==> src/rtl/uart_alu_interface.sv <==
// Frame sequencer between rx_uart/tx_uart and the combinational ALU.
// Collects operand A, operand B and opcode bytes, runs one ALU cycle,
// then issues a single transmit request carrying the latched result.
module uart_alu_interface #(
  parameter int unsigned NB_DATA        = 8,
  parameter int unsigned NB_OP          = 6,
  parameter int unsigned NB_STATE       = 3,
  parameter int unsigned NB_TIMEOUT     = 32,
  parameter int unsigned TIMEOUT_CYCLES = 50_000_000
) (
  input  logic               i_clock,
  input  logic               i_reset,
  input  logic               i_rx_done_tick,
  input  logic [NB_DATA-1:0] i_rx_data,
  input  logic [NB_DATA-1:0] i_alu_result,
  input  logic               i_tx_done_tick,
  output logic [NB_DATA-1:0] o_alu_a,
  output logic [NB_DATA-1:0] o_alu_b,
  output logic [NB_OP-1:0]   o_alu_op,
  output logic [NB_DATA-1:0] o_tx_data,
  output logic               o_tx_start,
  output logic               o_busy,
  output logic               o_error
);

  typedef enum logic [NB_STATE-1:0] {
    StIdle,
    StWaitB,
    StWaitOp,
    StExec,
    StSend,
    StWaitTx
  } state_e;

  localparam logic [NB_OP-1:0] OpAdd = NB_OP'(6'h20);
  localparam logic [NB_OP-1:0] OpSub = NB_OP'(6'h22);
  localparam logic [NB_OP-1:0] OpAnd = NB_OP'(6'h24);
  localparam logic [NB_OP-1:0] OpOr  = NB_OP'(6'h25);
  localparam logic [NB_OP-1:0] OpXor = NB_OP'(6'h26);
  localparam logic [NB_OP-1:0] OpNor = NB_OP'(6'h27);
  localparam logic [NB_OP-1:0] OpSra = NB_OP'(6'h03);
  localparam logic [NB_OP-1:0] OpSrl = NB_OP'(6'h02);

  localparam bit                    TimeoutEn   = (TIMEOUT_CYCLES != 0);
  // Counter value on the last waiting cycle before expiry.
  localparam logic [NB_TIMEOUT-1:0] TimeoutLast = NB_TIMEOUT'(TIMEOUT_CYCLES - 1);

  function automatic logic op_valid(input logic [NB_OP-1:0] op);
    case (op)
      OpAdd, OpSub, OpAnd, OpOr, OpXor, OpNor, OpSra, OpSrl: op_valid = 1'b1;
      default:                                               op_valid = 1'b0;
    endcase
  endfunction

  state_e                  state_q, state_d;
  logic [NB_DATA-1:0]      a_q, a_d, b_q, b_d, tx_q, tx_d;
  logic [NB_OP-1:0]        op_q, op_d;
  logic [NB_TIMEOUT-1:0]   cnt_q, cnt_d;
  logic                    err_q, err_d;
  logic                    timeout_hit;

  assign timeout_hit = TimeoutEn && (cnt_q == TimeoutLast);

  // Next-state, operand capture and inter-byte timeout.
  always_comb begin
    state_d = state_q;
    a_d     = a_q;
    b_d     = b_q;
    op_d    = op_q;
    tx_d    = tx_q;
    cnt_d   = cnt_q;
    err_d   = 1'b0;
    unique case (state_q)
      StIdle: begin
        cnt_d = '0;
        if (i_rx_done_tick) begin
          a_d     = i_rx_data;
          state_d = StWaitB;
        end
      end
      StWaitB, StWaitOp: begin
        // An arriving byte takes priority over a simultaneous expiry.
        if (i_rx_done_tick) begin
          cnt_d = '0;
          if (state_q == StWaitB) begin
            b_d     = i_rx_data;
            state_d = StWaitOp;
          end else if (op_valid(i_rx_data[NB_OP-1:0])) begin
            op_d    = i_rx_data[NB_OP-1:0];
            state_d = StExec;
          end else begin
            err_d   = 1'b1;
            state_d = StIdle;
          end
        end else if (timeout_hit) begin
          cnt_d   = '0;
          err_d   = 1'b1;
          state_d = StIdle;
        end else if (TimeoutEn) begin
          cnt_d = cnt_q + NB_TIMEOUT'(1);
        end
      end
      StExec: begin
        tx_d    = i_alu_result;
        state_d = StSend;
      end
      StSend: state_d = StWaitTx;
      StWaitTx: begin
        if (i_tx_done_tick) state_d = StIdle;
      end
      default: state_d = StIdle;
    endcase
  end

  // State and datapath registers with synchronous reset.
  always_ff @(posedge i_clock) begin
    if (i_reset) begin
      state_q <= StIdle;
      a_q     <= '0;
      b_q     <= '0;
      op_q    <= '0;
      tx_q    <= '0;
      cnt_q   <= '0;
      err_q   <= 1'b0;
    end else begin
      state_q <= state_d;
      a_q     <= a_d;
      b_q     <= b_d;
      op_q    <= op_d;
      tx_q    <= tx_d;
      cnt_q   <= cnt_d;
      err_q   <= err_d;
    end
  end

  // Reset masks the start request combinationally so a reset during SEND never leaks a pulse.
  always_comb begin
    o_tx_start = (state_q == StSend) && !i_reset;
    o_busy     = (state_q != StIdle);
  end

  assign o_alu_a   = a_q;
  assign o_alu_b   = b_q;
  assign o_alu_op  = op_q;
  assign o_tx_data = tx_q;
  assign o_error   = err_q;

endmodule
==> config.mk <==
export PLATFORM = asap7
export DESIGN_NAME = uart_alu_interface
export DESIGN_NICKNAME = d
export VERILOG_FILES = /design/src/rtl/uart_alu_interface.sv
export SDC_FILE = /design/constraint.sdc
export NUM_CORES = 1
export LEC_CHECK = 0
export BUFFER_PORTS_ARGS = -buffer_cell BUFx2_ASAP7_75t_R
export CELL_PAD_IN_SITES_DETAIL_PLACEMENT = 1
export CELL_PAD_IN_SITES_GLOBAL_PLACEMENT = 2
export CORE_MARGIN = 0.75
export CORE_UTILIZATION = 30
export CORNER = TC
export CTS_CLUSTER_DIAMETER = 15
export DETAILED_ROUTE_END_ITERATION = 16
export GPL_ROUTABILITY_DRIVEN = 0
export GPL_TIMING_DRIVEN = 1
export PLACE_DENSITY_LB_ADDON = 0.1
export RECOVER_POWER = 100
export SETUP_SLACK_MARGIN = 5.0
export SYNTH_ARGS = -nofsm -noshare
export SYNTH_HDL_FRONTEND = slang
export SYNTH_SLANG_ARGS = --single-unit
export TNS_END_PERCENT = 100
==> constraint.sdc <==
# times in ps, capacitances in fF
create_clock -name i_clock -period 420 [get_ports i_clock]
set_clock_uncertainty 15 [all_clocks]
set_input_delay 126 -clock i_clock [delete_from_list [all_inputs] [get_ports i_clock]]
set_output_delay 126 -clock i_clock [all_outputs]
set_load 2 [all_outputs]
# After elaboration in Yosys (flattened, before gate mapping)

Cells that the tools add are included.

Flip-flop bits (word level): 66
Input bits: 20
Output and inout bits: 33

$add $sub $neg: 1
Equality and inequality tests: 17
Mux-type cells: 18
Bitwise gates (word level): 2
Reduce and logical (&&, ||, !) cells: 12

Operators by type and width:

| kind                    | count |
|---|---|
| $mux W32                | 2 |
| $pmux W32 S2            | 1 |
| $eq A6 B6 Y1 const B    | 6 |
| $add A32 B1 Y32 const B | 1 |
| $eq A32 B26 Y1 const B  | 1 |
| $pmux W3 S5             | 1 |
| $eq A6 B2 Y1 const B    | 2 |
| $mux W3                 | 4 |
| $mux W1                 | 8 |
| $reduce_or A8 Y1        | 1 |
| $eq A3 B2 Y1 const B    | 2 |
| $eq A3 B3 Y1 const B    | 2 |
| $reduce_and A3 Y1       | 2 |
| $mux W2                 | 2 |
| $ne A2 B2 Y1 const B    | 2 |
| $reduce_and A4 Y1       | 1 |
| $reduce_or A2 Y1        | 2 |
| $eq A3 B1 Y1 const B    | 1 |
| $logic_not A3 Y1        | 1 |
| $ne A3 B3 Y1 const B    | 1 |
| $reduce_bool A3 Y1      | 1 |
| $not A1 Y1              | 2 |
| $reduce_and A2 Y1       | 1 |
| $reduce_bool A2 Y1      | 1 |
| other kinds (2)         | 2 |

# Logic depth before layout (Yosys ltp)

Word-level depth: 10
Depth in mapped cells: 9
Depth with buffers taken out: 6

# Worst setup path before layout

Ideal clock, no wire load.

Path kind: input port to output port
Start: input port i_reset
End: output port o_tx_start
Arrival time: 273.1 ps
Setup slack: 5.9 ps
Cell stages on the path: 5
Path buffers: 3
Cell sequence: BUFx2 INVx1 BUFx2 BUFx2 AND4x1

Longest elaborated chain between the ends: 2

Ends and longest elaborated chain:

| what                | line | text |
|---|---|---|
| start: declaration  | 12   | `input logic i_reset,` |
| $logic_not A1 Y1    | 138  | `o_tx_start = (state_q == StSend) && !i_reset;` |
| $logic_and A1 B1 Y1 | 138  |  |
| end: declaration    | 21   | `output logic o_tx_start,` |

Every way passes these cells.

# Worst setup path in the final report

Start: register state_q[2]
End: output port o_tx_start

Longest elaborated chain between the ends: 2

Ends and longest elaborated chain:

| what                     | line | text |
|---|---|---|
| start: declaration       | 55   | `state_e state_q, state_d;` |
| start signal: assignment | 118  | `state_q <= StIdle;` |
| start signal: assignment | 126  | `state_q <= state_d;` |
| $eq A3 B3 Y1             | 138  |  |
| $logic_and A1 B1 Y1      | 138  |  |

Every way passes these cells.

==> impl_metrics.toml <==
[timing]
setup_tns_ps = 0
fin_ws_ps = 48.6
hold_viol_final = 0
setup_violations = 0
timing.hold.ws_ps = 44.5
finalMaxSlewViolations = 0
slew_headroom = 0.549
fmax_mhz = 2690
worst_pin_slew_ps = 144
rsz0062_at_grt = "no"
fin_crit_sh = 0.884
fin_crit_ps = 371

[drt]
drtIter0Drc = 81
drcViolationCount = 0
firstDrtPassIters = 4
num_vias = 3863
via_per_inst = 6.96
wl_per_cell_um = 2.18
postRouteAntennaNets = 0
drt_wl_total_mm = 1.21

[global_route]
grt_max_degree = 48
grt_pass1_vias = 3676
overflow = 0
grt_util_all_layers = 0.0719
grt_first_pass_wirelength_mm = 1.90

[yosys]
mappedNetlistArea_um2 = 50.2
synthCells = 409
syn-num-nets = 429
postSynthAreaPerCell_um2 = 0.123
ys_seq_area_frac = 0.383
yosysUniqueCellTypes = 33
yosysWarnings = 1
ys_ff_latch = 66

[cts]
clockRootBuffer = "BUFx4"
clk_pin_slew_ps = 22
post_cts_resized = 0
cts_setup_buffers = 0
clkLatencyLatePin_ps = 63
cts_tree = "built"
cts_hold_buf = 0
htreeDepth = 3
ctsLongestPathBuffers = 2
clock_sink_count = 66
cts_inserted_buffers = 9

[setup_path]
slowest_delay_ps = 67
path_max_fanout = 8
worst-path-stages = 3
setup.worst_path.start_class = "register"
cp.required_ps = 279
r2r_cells = 6
cp_slowest_cell = "DFFHQNx1"
crit_buf_inv = 2
critPathTopFamily = "flip-flops"
crit_chain = "INVx1 > AND4x1 > BUFx2"
worstSetupEndpointType = "output pin"
cp.arrival_ps = 230
path_class = "register to output pin"

[cells_and_area]
final_nets = 476
areaGrowthSynthToFinish_pct = 14.4
stdcell_area_um2 = 57.4
final_util = 0.351
drive_gt1_frac = 0.295
antenna_cells = 0

[die]
die_area_um2 = 208
io_pins = 53
initial_core_util = 0.307
rows = 47
die_x_um = 14.4
dieHeight_um = 14.4
design.core.area_um2 = 164

[pwr]
vdd.ir_drop.worst_mv = 1.72
p_per_area_nw_per_um2 = 7640
p_leak_nw = 50.3

[min_path]
hold_class = "register to register"
holdPathStages = 2

[place]
placed_area_um2 = 55.5
dp_hpwl_um = 861
dp_slack_ps = 23.4
port_buffers = 52

[run]
drv_cap = 0

[run_status]
status = "finished clean"
-- synthesized netlist by cell type --
cell type  instances  area [um2]
AOI211x1           4       0.700
OR4x1             28        2.86
AND3x1            14        1.22
AOI221x1           2       0.408
AND5x1             1       0.117
BUFx4f             1       0.117
AND4x1             6       0.612
OR3x2              1       0.102
NOR3x1             4       0.642
OA21x2             7       0.714
DFFHQNx1          66        19.2
BUFx3              5       0.437
AO22x1             1       0.131
OA33x2             1       0.146
NAND2x1           26        2.27
XNOR2x2            1       0.160
AO33x2             1       0.146
AOI22x1            2       0.292
AO21x1            33        2.89
NOR2x1            20        1.75
AND2x2             3       0.262
BUFx6f             2       0.292
AOI21x1            8       0.933
NAND3x1            1       0.160
OR3x1             24        2.10
AND4x2             1       0.117
AO32x1             9        1.05
OAI21x1            9        1.05
INVx1             60        2.62
OR2x2              9       0.787
BUFx2             23        1.68
OR5x1              5       0.583
OA211x2           31        3.62
-- where the power goes --
part	internal, mW	total (mW)	leakage (nW)	switching [mW]
clock network	0.0868	0.157	2.66	0.0699
registers	0.198	0.203	14.5	0.00552
logic	0.0363	0.0793	33.1	0.0430
total	0.321	0.439	50.3	0.118
-- layout make-up --
type / instances / area [um2]
clock inverter: 2 / 0.146
multi-input combinational: 252 / 25.8
inverter: 60 / 2.62
fill: 999 / 106
sequential: 66 / 19.2
timing repair buffer: 67 / 4.99
clock buffer: 14 / 1.91
tap: 94 / 2.74
-- path summary, 6_finish.rpt --
| kind | start | slack, ps | end |
|---|---|---|---|
| setup / recovery | state_q[2] | 49 | o_tx_start |
| hold / removal | o_alu_op[4] | 44 | o_alu_op[4] |
| setup reg to reg | cnt_q[7] | 52 | cnt_q[25] |
| hold reg to reg | o_alu_op[4] | 44 | o_alu_op[4] |
-- registers in the layout, summed over array words and instances (netlist names) --
register / count
o_alu_op: 6
o_tx_data: 8
cnt_q: 32
o_error: 1
o_alu_a: 8
o_alu_b: 8
state_q: 3
-- worst min-delay path: stages (launching register included) --
cell and delay (ps):
DFFHQNx1 50, INVx1 10, AND3x1 15
-- cells by family (layout without fill, tap and decap cells) --
| kind of cell | count (synthesis) | after routing | synth area share |
|---|---|---|---|
| simple gates | 143 | 143 | 0.271 |
| flops | 66 | 66 | 0.383 |
| xor+xnor | 1 | 1 | 0.00319 |
| buf+inv | 91 | 143 | 0.102 |
| compound gates | 108 | 108 | 0.240 |
-- through the flow --
stage / total power, mW / std cells
floorplan: 0.273 / 409
global placement: 0.292 / 539
detailed placement: 0.292 / 539
CTS: 0.445 / 555
global route: 0.455 / 555
finish: 0.439 / 555
-- layer usage --
metal	vias to the layer above	GRT usage	wire, um
M7	-	0	0
M6	0	0	0
M5	0	0.0261	35
M4	39	0.0172	51
M3	131	0.146	585
M2	2154	0.160	539
M1	1539	-	-
-- layout by cell type, fill, tap and decap left out, drive strengths merged, types with 5 or more instances in the layout --
master	instances
OR3	25
NOR2	20
INV	62
DFFHQN	66
OA211	31
AND3	14
OAI21	9
OR2	9
NAND2	26
AND4	7
OR4	28
AO21	33
OR5	5
BUF	81
OA21	7
AO32	9
AOI21	8
(Power assumes the default switching activity.)
